### config.mk
export PLATFORM = asap7
export DESIGN_NAME = frac_norm
export DESIGN_NICKNAME = d
export VERILOG_FILES = /design/src/rtl/fp_pkg.sv /design/src/rtl/fp_norm_step.sv /design/src/rtl/frac_norm.sv
export SDC_FILE = /design/constraint.sdc
export NUM_CORES = 1
export LEC_CHECK = 0
export ABC_AREA = 1
export BUFFER_PORTS_ARGS = -buffer_cell BUFx3_ASAP7_75t_R
export CAP_MARGIN = 10
export CELL_PAD_IN_SITES_DETAIL_PLACEMENT = 0
export CELL_PAD_IN_SITES_GLOBAL_PLACEMENT = 1
export CORE_AREA = 2.5 2.5 9.9 10.1
export CORNER = TC
export DETAILED_ROUTE_END_ITERATION = 10
export DIE_AREA = 0 0 12.4 12.6
export HOLD_SLACK_MARGIN = 2.0
export PLACE_DENSITY = 0.85
export SLEW_MARGIN = 20
export SYNTH_ARGS = -nofsm -noshare
export SYNTH_HDL_FRONTEND = slang
export SYNTH_SLANG_ARGS = --single-unit
### constraint.sdc
# times in ps, capacitances in fF
create_clock -name clk -period 518 [get_ports clk]
set_input_delay 103.6 -clock clk [delete_from_list [all_inputs] [get_ports clk]]
set_output_delay 103.6 -clock clk [all_outputs]
set_load 10 [all_outputs]
### src/rtl/fp_pkg.sv
// Shared constants and types for the 9-bit minifloat datapath.
package fp_pkg;

    localparam int EXP_W    = 4;
    localparam int FRAC_W   = 4;
    localparam int EXP_BIAS = 7;
    localparam int EXP_INF  = 15;
    localparam int EXP_ZERO = 0;

    typedef enum logic [1:0] {
        IDLE = 2'd0,
        NORM = 2'd1,
        DONE = 2'd2
    } norm_state_t;

endpackage

### src/rtl/fp_norm_step.sv
// One normalization step: given the working mantissa and exponent, produce
// the next pair plus a done flag and the result classification flags.
module fp_norm_step #(
    parameter int EXP_W  = fp_pkg::EXP_W,
    parameter int FRAC_W = fp_pkg::FRAC_W
) (
    input  logic [FRAC_W+1:0] m,
    input  logic [EXP_W-1:0]  e,
    output logic [FRAC_W+1:0] m_next,
    output logic [EXP_W-1:0]  e_next,
    output logic              done,
    output logic              zero,
    output logic              ovf,
    output logic              unf
);

    localparam int MW = FRAC_W + 2;
    // All-ones exponent (infinity), extended by one bit for the carry compare.
    localparam logic [EXP_W:0] INF_EXT = {1'b0, {EXP_W{1'b1}}};

    logic [EXP_W:0] e_inc;

    assign e_inc = {1'b0, e} + (EXP_W+1)'(1);

    // Priority-ordered step rules: zero, carry, normalized, left shift / flush.
    always_comb begin
        m_next = m;
        e_next = e;
        done   = 1'b0;
        zero   = 1'b0;
        ovf    = 1'b0;
        unf    = 1'b0;
        if (e == '0 || m == '0) begin
            done   = 1'b1;
            zero   = 1'b1;
            unf    = (e == '0) && (m != '0);
            m_next = '0;
            e_next = '0;
        end else if (m[MW-1]) begin
            done   = 1'b1;
            m_next = m >> 1;
            e_next = e_inc[EXP_W-1:0];
            // Saturate on reaching the reserved exponent: infinity, fraction 0.
            if (e_inc >= INF_EXT) begin
                ovf    = 1'b1;
                e_next = '1;
                m_next = {2'b01, {FRAC_W{1'b0}}};
            end
        end else if (m[MW-2]) begin
            done = 1'b1;
        end else if (e == EXP_W'(1)) begin
            done   = 1'b1;
            zero   = 1'b1;
            unf    = 1'b1;
            m_next = '0;
            e_next = '0;
        end else begin
            m_next = m << 1;
            e_next = e - EXP_W'(1);
        end
    end

endmodule

### src/rtl/frac_norm.sv
// Post-add normalizer: accepts a raw mantissa sum and common exponent,
// normalizes one shift per clock and returns the packed result via valid/ready.
module frac_norm
    import fp_pkg::*;
#(
    parameter int EXP_W  = fp_pkg::EXP_W,
    parameter int FRAC_W = fp_pkg::FRAC_W
) (
    input  logic              clk,
    input  logic              rst,
    input  logic              in_valid,
    output logic              in_ready,
    input  logic              in_sign,
    input  logic [EXP_W-1:0]  in_exp,
    input  logic [FRAC_W+1:0] in_mant,
    output logic              out_valid,
    input  logic              out_ready,
    output logic              out_sign,
    output logic [EXP_W-1:0]  out_exp,
    output logic [FRAC_W-1:0] out_frac,
    output logic              out_ovf,
    output logic              out_unf,
    output logic              out_zero
);

    norm_state_t state, state_next;

    logic              sign_r;
    logic [FRAC_W+1:0] m_r;
    logic [EXP_W-1:0]  e_r;

    logic [FRAC_W+1:0] step_m;
    logic [EXP_W-1:0]  step_e;
    logic              step_done;
    logic              step_zero;
    logic              step_ovf;
    logic              step_unf;

    fp_norm_step #(
        .EXP_W  (EXP_W),
        .FRAC_W (FRAC_W)
    ) u_step (
        .m      (m_r),
        .e      (e_r),
        .m_next (step_m),
        .e_next (step_e),
        .done   (step_done),
        .zero   (step_zero),
        .ovf    (step_ovf),
        .unf    (step_unf)
    );

    assign in_ready  = (state == IDLE);
    assign out_valid = (state == DONE);

    // State register.
    always_ff @(posedge clk) begin
        if (rst) begin
            state <= IDLE;
        end else begin
            state <= state_next;
        end
    end

    // Next-state logic: accept, iterate until the step reports done, hand off.
    always_comb begin
        state_next = state;
        case (state)
            IDLE:    if (in_valid)  state_next = NORM;
            NORM:    if (step_done) state_next = DONE;
            DONE:    if (out_ready) state_next = IDLE;
            default: state_next = IDLE;
        endcase
    end

    // Working registers and result registers; results load only on the final step.
    always_ff @(posedge clk) begin
        if (rst) begin
            sign_r   <= 1'b0;
            m_r      <= '0;
            e_r      <= '0;
            out_sign <= 1'b0;
            out_exp  <= '0;
            out_frac <= '0;
            out_ovf  <= 1'b0;
            out_unf  <= 1'b0;
            out_zero <= 1'b0;
        end else begin
            case (state)
                IDLE: begin
                    if (in_valid) begin
                        sign_r <= in_sign;
                        m_r    <= in_mant;
                        e_r    <= in_exp;
                    end
                end
                NORM: begin
                    m_r <= step_m;
                    e_r <= step_e;
                    if (step_done) begin
                        out_sign <= sign_r & ~step_zero;
                        out_exp  <= step_e;
                        out_frac <= step_m[FRAC_W-1:0];
                        out_ovf  <= step_ovf;
                        out_unf  <= step_unf;
                        out_zero <= step_zero;
                    end
                end
                default: ;
            endcase
        end
    end

endmodule

==> flow_metrics.env, run 1 <==
export IMPL_drv_slew=0
export IMPL_insertedDiodeCount=0
export IMPL_dr_pass1_iters=2
export IMPL_postCtsSetupBuffers=0
export IMPL_die_w_um=12.4
export IMPL_hold_class="reg -> reg"
export IMPL_crit_type="reg -> reg"
export IMPL_cts_htree_levels=1
export IMPL_yosys_warnings=1
export IMPL_cts_sinks=25
export IMPL_grtUsagem2_pct=8.58
export IMPL_cts_root_buf="BUFx2"
export IMPL_ir_worst_vdd_mv=1.35
export IMPL_crit_family="simple AND/OR/NAND/NOR gates"
export IMPL_fin_setup_tns_ps=0
export IMPL_synth_top_area_cell="DFFHQNx1"
export IMPL_utilization_pct=53.4
export IMPL_cap_viol_max_count=0
export IMPL_ys_types=25
export IMPL_cpPeakStageDelay_ps=95
export IMPL_grt_overflow=0
export IMPL_rows=27
export IMPL_end_kind="register"
export IMPL_hold_slack_ps=63.4
export IMPL_rsz0062_at_grt="no"
export IMPL_fp_coreArea_um2=53.5
export IMPL_via_per_inst=5.75
export IMPL_drt_total_wl_um=485
export IMPL_cp_slowest_cell="DFFHQNx1"
export IMPL_grt_usage_pct=3.93
export IMPL_synth_area_top_cells="DFFHQNx1 (29%), AOI21x1 (11%), NOR2x1 (10%), NAND2x1 (7.3%), OAI21x1 (6.0%)"
export IMPL_final_cell_count_no_fill=289
export IMPL_rr_worst_depth=7
export IMPL_start_kind="register"
export IMPL_hpwl_um=403
export IMPL_final_setup_viol_count=0
export IMPL_holdBufCountCts=0
export IMPL_layout_nets=251
export IMPL_dr_first_iter_drc_count=23
export IMPL_min_period_ps=389
export IMPL_synth_nets=227
export IMPL_grt_pass1_wl_um=804
export IMPL_syn_area_um2=25.2
export IMPL_clock_skew_final_ps=3.98
export IMPL_crit_cells=7
export IMPL_grt_busiest_layer="M2"
export IMPL_chipHeight_um=12.6
export IMPL_remaining_drc_errors=0
export IMPL_cts_resized=0
export IMPL_period_share_pct=75.1
export IMPL_avgRoutedWirePerCell_um=1.68
export IMPL_power_total_uw=188
export IMPL_critPathMaxFanout=22
export IMPL_io_pins=29
export IMPL_ys_seq_area_share_pct=29.0
export IMPL_insertion_delay_ps=50
export IMPL_syn_area_per_cell_um2=0.119
export IMPL_grt_pass1_vias=1642
export IMPL_ys_seq_elements=25
export IMPL_powerDensity_mw_per_mm2=6580
export IMPL_antenna_left=0
export IMPL_synthCells=212
export IMPL_drive_gt1_share_pct=30.2
export IMPL_dpl_cell_count=285
export IMPL_vias=1662
export IMPL_status="finished clean"
export IMPL_initial_utilization_pct=47.0
export IMPL_cts_buffer_depth=2
export IMPL_maxClockFrequency_ghz=2.57
export IMPL_path_cells="NAND2x2 > NOR2x2 > AOI21x1 > INVx4 > OAI21x1 > NOR2x1 > NOR2x2"
export IMPL_finalWeightedCongestion=0.519
export IMPL_hold_violations=0
export IMPL_use_m3_pct=7.62
export IMPL_grt_max_degree=24
export IMPL_worstMarginPinSlew_ps=182
export IMPL_crit_top_cell="NOR2x2"
export IMPL_path_buf_inv=1
export IMPL_tritoncts_num_buffers=3
export IMPL_whs_path_depth=1
export IMPL_critPathRequiredTime_ps=556
export IMPL_slew_headroom_pct=43.0
export IMPL_rrSetupSlack_ps=129
export IMPL_dieArea_um2=156
export IMPL_leakage_nw=23.6
export IMPL_m4_usage_pct=2.42
export IMPL_synth_top_cell_area_share_pct=29.0
export IMPL_portBuffers=28
export IMPL_cts_clk_slew_worst_paths_ps=42
export IMPL_area_growth_syn_to_layout_pct=13.5
export IMPL_arrival_ps=427
export IMPL_cts_tree="built"
per-stage QoR:
| step | setup WS (ps) | area, um2 |
|---|---|---|
| 2_1_floorplan | 232 | 25.2 |
| 3_5_place_dp | 133 | 28.3 |
| 6_report | 129 | 28.6 |
| 3_3_place_gp | 140 | 28.3 |
| 4_1_cts | 130 | 28.6 |
| 5_1_grt | 110 | 28.6 |
final cells by class:
class,count,area [um2]
Multi-Input combinational cell,148,15.6
Timing Repair Buffer,28,2.45
Fill cell,312,24.9
Clock buffer,4,0.292
Tap cell,54,1.57
Inverter,30,1.36
Sequential cell,25,7.29
layout by cell type (no fill, tap or decap):
master | Yosys | routed
OAI21x1 | 13 | 13
AND3x1 | 6 | 6
NAND2x1 | 21 | 21
INVx1 | 29 | 29
INVx4 | 1 | 1
NOR2x1 | 29 | 29
OAI22x1 | 1 | 1
NAND2x2 | 1 | 1
AOI211x1 | 1 | 1
AO21x2 | 8 | 8
DFFHQNx1 | 25 | 25
XOR2x2 | 1 | 1
AND2x2 | 4 | 4
XNOR2x2 | 1 | 1
BUFx2 | 4 | 4
OR2x2 | 2 | 2
NAND3x1 | 5 | 5
AO21x1 | 6 | 6
OA21x2 | 11 | 11
BUFx3 | 2 | 28
OR3x1 | 3 | 3
NOR2x2 | 10 | 10
AOI21x1 | 24 | 24
AO32x1 | 1 | 1
synth_stat cells, drive strengths merged:
library cell,n
AND3,6
OAI21,13
OR2,2
OAI22,1
AO32,1
BUF,9
XOR2,1
AND2,4
NAND3,5
INV,30
OA21,11
XNOR2,1
NAND2,22
AOI21,24
NOR2,39
DFFHQN,25
OR3,3
AO21,14
AOI211,1
flip-flops by register name, indices dropped and copies added (netlist names):
signal and count:
out_ovf 1, out_unf 1, m_r 6, out_sign 1, out_exp 4, state 2, sign_r 1, e_r 4
out_zero 1, out_frac 4
power breakdown:
part	leakage, nW	switching (mW)	internal [mW]	total, mW
registers	5.61	0.00824	0.0668	0.0750
clock network	0.273	0.0170	0.00792	0.0249
logic	17.8	0.0570	0.0311	0.0881
total	23.6	0.0823	0.106	0.188
cells by family (layout without fill, tap and decap cells):
logic type,after synthesis,count (layout),synth area share [%]
simple gates,81,81,32.1
flops,25,25,29.0
compound gates,65,65,28.7
xor+xnor,2,2,1.27
buf+inv,39,62,8.98
metal layers:
| layer | routed length, um | up-vias |
|---|---|---|
| M7 | 0 | - |
| M6 | 0 | 0 |
| M5 | 6 | 0 |
| M4 | 50 | 12 |
| M3 | 232 | 60 |
| M2 | 196 | 865 |
| M1 | - | 725 |
final timing paths:
path / startpoint / to
setup / recovery: m_r[5]$_SDFFE_PP0P_ / out_frac[2]$_SDFFE_PP0P_
hold / removal: out_zero$_SDFFE_PP0P_ / out_zero$_SDFFE_PP0P_
setup reg to reg: m_r[5]$_SDFFE_PP0P_ / out_frac[2]$_SDFFE_PP0P_
hold reg to reg: out_zero$_SDFFE_PP0P_ / out_zero$_SDFFE_PP0P_
Note: power is estimated with default switching activity, not from simulation.
==> run 2, diff against run 1 <==
ABC_AREA = 0   (was 1)
CORE_AREA = 2.5 2.5 10 10.2   (was 2.5 2.5 9.9 10.1)
DIE_AREA = 0 0 12.5 12.7   (was 0 0 12.4 12.6)
PLACE_DENSITY = 0.8   (was 0.85)
clock period = 379 ps   (was 518 ps; I/O delays follow)
==> flow_metrics.env, run 2 <==
export IMPL_status="finished clean"
export IMPL_r2r_start="e_r[1]$_SDFFE_PP0P_"
export IMPL_rsz0062_at_grt="no"
export IMPL_tritoncts_num_buffers=3
export IMPL_maxClockFrequency_ghz=3.18
export IMPL_ys_seq_area_share_pct=30.6
export IMPL_hold_class="in -> reg"
export IMPL_cts_root_buf="BUFx2"
export IMPL_vias=1769
export IMPL_insertedDiodeCount=0
export IMPL_cts_htree_levels=1
export IMPL_cp_slowest_cell="DFFHQNx1"
export IMPL_insertion_delay_ps=51
export IMPL_ys_types=32
export IMPL_asyncSetResetFlopFracSynth_pct=0
export IMPL_grt_pass1_vias=1584
export IMPL_postCtsSetupBuffers=0
export IMPL_dr_first_iter_drc_count=73
export IMPL_dieArea_um2=159
export IMPL_leakage_nw=24.0
export IMPL_finalWeightedCongestion=0.511
export IMPL_avgRoutedWirePerCell_um=1.80
export IMPL_final_setup_viol_count=0
export IMPL_period_share_pct=82.9
export IMPL_fin_setup_tns_ps=0
export IMPL_cp_startpoint="state[1]$_SDFFE_PP0P_"
export IMPL_path_cells="INVx1 > AND2x2 > BUFx3"
export IMPL_crit_type="reg -> out"
export IMPL_critPathRequiredTime_ps=303
export IMPL_ys_seq_elements=25
export IMPL_grt_usage_pct=3.78
export IMPL_dp_slack_ps=91.4
export IMPL_top_register="m_r"
export IMPL_powerDensity_mw_per_mm2=8010
export IMPL_fp_coreArea_um2=54.3
export IMPL_synthTopCellsByCount="DFFHQNx1 (25), INVx1 (25), AO21x1 (15)"
export IMPL_fin_area_um2=27.0
export IMPL_chipHeight_um=12.7
export IMPL_place_area_um2=26.6
export IMPL_final_cell_count_no_fill=273
export IMPL_holdBufCountCts=0
export IMPL_cpPeakStageDelay_ps=104
export IMPL_syn_area_um2=23.8
export IMPL_min_period_ps=314
export IMPL_portBuffers=28
export IMPL_cap_viol_max_count=0
export IMPL_antenna_left=0
export IMPL_end_kind="primary output"
export IMPL_min_delay_start="out_ready"
export IMPL_remaining_drc_errors=0
export IMPL_yosys_warnings=1
export IMPL_synth_top_cell_area_share_pct=30.6
export IMPL_drt_total_wl_um=492
export IMPL_layout_nets=235
export IMPL_hold_violations=0
export IMPL_rows=27
export IMPL_largest_register_ffs=6
export IMPL_start_kind="register"
export IMPL_final_common_cell="BUFx3"
export IMPL_arrival_ps=238
export IMPL_critPathMaxFanout=15
export IMPL_grt_pass1_wl_um=794
export IMPL_area_growth_syn_to_layout_pct=13.4
export IMPL_dr_pass1_iters=4
export IMPL_hpwl_um=389
export IMPL_die_w_um=12.5
export IMPL_grt_max_degree=20
export IMPL_power_total_uw=217
export IMPL_cts_clk_slew_worst_paths_ps=44
export IMPL_cts_tree="built"
export IMPL_initial_utilization_pct=43.9
export IMPL_worstMarginPinSlew_ps=111
export IMPL_setup_ws_ps=64.8
export IMPL_ys_flop_type="DFFHQNx1"
export IMPL_routed_wl_m4_um=71
export IMPL_grt_overflow=0
export IMPL_wl_m3_um=200
export IMPL_io_pins=29
export IMPL_cts_sinks=25
export IMPL_cts_buffer_depth=2
export IMPL_drive_gt1_share_pct=34.7
export IMPL_final_cell_mix="BUFx3 (30), INVx1 (25), DFFHQNx1 (25)"
export IMPL_m2_length_um=212
export IMPL_synth_nets=216
export IMPL_clock_skew_final_ps=4.63
export IMPL_cts_resized=0
export IMPL_dpl_cell_count=269
export IMPL_synth_top_area_cell="DFFHQNx1"
export IMPL_slew_headroom_pct=65.4
export IMPL_ir_worst_vdd_mv=1.76
export IMPL_synth_area_top_cells="DFFHQNx1 (31%), AO21x1 (5.5%), NOR2x1 (5.1%), OA21x2 (5.1%), INVx1 (4.6%)"
export IMPL_synthCells=201
export IMPL_via_per_inst=6.48
export IMPL_syn_area_per_cell_um2=0.119
export IMPL_drv_slew=0
==> run 2: final cells by class <==
class / count / area [um2]
fillers: 310 / 27.3
clock buffers: 4 / 0.423
multi-input cells: 134 / 14.0
well taps: 54 / 1.57
inverters: 26 / 1.15
flip-flops and latches: 25 / 7.29
repair buffers: 30 / 2.62
==> run 2: path summary, 6_finish.rpt <==
path | depth (start not counted) | end | slack [ps]
worst max-delay path | 3 | out_valid | 65
worst max register to register | 5 | out_ovf$_SDFFE_PP0P_ | 86
worst min register to register | 2 | out_frac[1]$_SDFFE_PP0P_ | 61
worst min-delay path | 3 | state[1]$_SDFFE_PP0P_ | 46
==> run 2: metal layers <==
metal | GRT usage (%) | part of all wire (%) | vias to the layer above
M1 | - | - | 732
M2 | 9.17 | 43 | 925
M3 | 6.19 | 41 | 101
M4 | 2.45 | 14 | 11
M5 | 0.810 | 1.4 | 0
M6 | 0 | 0 | 0
M7 | 0 | 0 | -
==> run 2: kinds of logic (layout without fill, tap and decap cells) <==
kind of cell / Yosys count / count (layout) / synth area share, %
xor+xnor: 1 / 1 / 0.673
buf+inv: 42 / 60 / 10.8
simple gates: 71 / 71 / 28.8
compound gates: 62 / 62 / 29.1
flops: 25 / 25 / 30.6
==> run 2: through the flow <==
| stage | hold slack [ps] | utilization [%] |
|---|---|---|
| final | 45.9 | 49.8 |
| after CTS | 43.9 | 49.8 |
| after global routing | 43.8 | 49.8 |
| after floorplan | 60.1 | - |
| after global placement | 62.5 | 49.0 |
| after detailed placement | 62.3 | 49.0 |
==> run 2: power breakdown <==
group          total [mW]  switching (mW)  internal (mW)
Sequential         0.0952         0.00922         0.0860
Combinational      0.0779          0.0442         0.0336
Clock              0.0434          0.0242         0.0193
==> run 2: worst max-delay path: cells and delay by family, from the launching register on <==
| family | cells | cell delay [ps] |
|---|---|---|
| buffers and inverters | 2 | 52 |
| DFF | 1 | 104 |
| and+or+nand+nor | 1 | 27 |
==> run 3, diff against run 2 <==
CORE_AREA = 2.5 2.5 10.4 10.6   (was 2.5 2.5 10 10.2)
DIE_AREA = 0 0 12.9 13.1   (was 0 0 12.5 12.7)
PLACE_DENSITY = 0.77   (was 0.8)
clock period = 280 ps   (was 379 ps; I/O delays follow)
==> flow_metrics.env, run 3 (synthesis gave the netlist of run 2 again) <==
export IMPL_crit_top_cell="BUFx3"
export IMPL_critPathRequiredTime_ps=224
export IMPL_grt_max_degree=19
export IMPL_die_w_um=12.9
export IMPL_top_register="m_r"
export IMPL_whs_path_depth=3
export IMPL_grt_pass1_vias=1635
export IMPL_critPathMaxFanout=5
export IMPL_holdBufCountCts=0
export IMPL_path_cells="BUFx3 > INVx1 > AND2x2 > BUFx3"
export IMPL_cts_buffer_depth=2
export IMPL_final_common_cell="BUFx3"
export IMPL_rr_worst_depth=5
export IMPL_antenna_left=0
export IMPL_tritoncts_num_buffers=3
export IMPL_fin_setup_tns_ps=0
export IMPL_ir_worst_vdd_mv=2.88
export IMPL_insertedDiodeCount=0
export IMPL_fin_area_um2=28.3
export IMPL_insertion_delay_ps=51
export IMPL_chipHeight_um=13.1
export IMPL_cts_htree_levels=1
export IMPL_grt_pass1_wl_um=823
export IMPL_hold_slack_ps=29.2
export IMPL_hold_violations=0
export IMPL_place_area_um2=27.9
export IMPL_final_cell_mix="BUFx3 (44), INVx1 (25), DFFHQNx1 (24)"
export IMPL_clock_skew_final_ps=5.33
export IMPL_cts_tree="built"
export IMPL_drt_total_wl_um=520
export IMPL_hold_class="in -> reg"
export IMPL_layout_nets=249
export IMPL_arrival_ps=209
export IMPL_rsz0062_at_grt="no"
export IMPL_dr_first_iter_drc_count=47
export IMPL_cts_sinks=25
export IMPL_area_growth_syn_to_layout_pct=18.5
export IMPL_end_kind="primary output"
export IMPL_vias=1821
export IMPL_maxClockFrequency_ghz=3.77
export IMPL_crit_family="flip-flops"
export IMPL_dieArea_um2=169
export IMPL_setup_ws_ps=14.7
export IMPL_final_setup_viol_count=0
export IMPL_slew_headroom_pct=72.4
export IMPL_cap_viol_max_count=0
export IMPL_grt_overflow=0
export IMPL_grt_usage_pct=3.78
export IMPL_hpwl_um=423
export IMPL_path_buf_inv=3
export IMPL_remaining_drc_errors=0
export IMPL_final_cell_count_no_fill=291
export IMPL_cpPeakStageDelay_ps=71
export IMPL_cts_root_buf="BUFx2"
export IMPL_power_total_uw=288
export IMPL_min_period_ps=265
export IMPL_status="finished clean"
export IMPL_leakage_nw=25.9
export IMPL_fp_coreArea_um2=61.3
export IMPL_rows=29
export IMPL_r2r_end="m_r[0]$_SDFFE_PP0P_"
export IMPL_cts_clk_slew_worst_paths_ps=40
export IMPL_portBuffers=28
export IMPL_start_kind="register"
export IMPL_avgRoutedWirePerCell_um=1.79
export IMPL_finalWeightedCongestion=0.522
export IMPL_crit_type="reg -> out"
export IMPL_utilization_pct=46.1
export IMPL_r2r_start="m_r[5]$_SDFFE_PP0P_"
export IMPL_period_share_pct=94.8
export IMPL_worstMarginPinSlew_ps=88.2
export IMPL_cp_slowest_cell="DFFHQNx2"
export IMPL_hold_end="state[1]$_SDFFE_PP0P_"
export IMPL_min_delay_start="out_ready"
export IMPL_drive_gt1_share_pct=39.1
export IMPL_largest_register_ffs=6
export IMPL_io_pins=29
export IMPL_via_per_inst=6.26
export IMPL_dr_pass1_iters=4
export IMPL_dp_slack_ps=24.4
export IMPL_drv_slew=0
export IMPL_powerDensity_mw_per_mm2=10200
export IMPL_rrSetupSlack_ps=24
export IMPL_dpl_cell_count=286
export IMPL_initial_utilization_pct=38.9
==> run 3: per-layer routing <==
layer | wire [um] | part of all wire (%) | up-vias | GRT usage [%]
M1 | - | - | 760 | -
M2 | 210 | 40 | 950 | 8.44
M3 | 231 | 44 | 101 | 6.92
M4 | 71 | 14 | 10 | 2.29
M5 | 7 | 1.3 | 0 | 0.782
M6 | 0 | 0 | 0 | 0
M7 | 0 | 0 | - | 0
==> run 3: how the worst max path moves through the flow <==
| stage | from | to | cells past startpoint |
|---|---|---|---|
| 3_3_place_gp | e_r[3]$_SDFFE_PP0P_ | out_ovf$_SDFFE_PP0P_ | 5 |
| 4_1_cts | state[1]$_SDFFE_PP0P_ | out_valid | 4 |
| 5_1_grt | state[1]$_SDFFE_PP0P_ | out_valid | 4 |
| 6_report | state[1]$_SDFFE_PP0P_ | out_valid | 4 |
| 3_5_place_dp | e_r[3]$_SDFFE_PP0P_ | out_ovf$_SDFFE_PP0P_ | 5 |
| 2_1_floorplan | e_r[3]$_SDFFE_PP0P_ | out_exp[3]$_SDFFE_PP0P_ | 7 |
==> run 3: layout make-up <==
class | count | area [um2]
repair buffers | 44 | 3.85
clock buffers | 4 | 0.292
fillers | 331 | 33.1
well taps | 58 | 1.69
flip-flops and latches | 25 | 7.30
multi-input cells | 134 | 14.0
inverters | 26 | 1.15
==> run 3: timing repair <==
item,CTS,global route
gates resized for setup,1,0
setup endpoints to repair,1,0
setup buffers,1,0
==> run 3: power breakdown <==
part	total (mW)	switching [mW]	internal, mW	leakage [nW]
clock	0.0453	0.0306	0.0146	0.273
sequential	0.123	0.00628	0.117	5.62
combinational	0.120	0.0680	0.0515	20.0
total	0.288	0.105	0.183	25.9
==> run 3: worst min-delay path, cell delays in order <==
cell and delay, ps:
BUFx3 12, OR3x1 17, AOI21x1 12
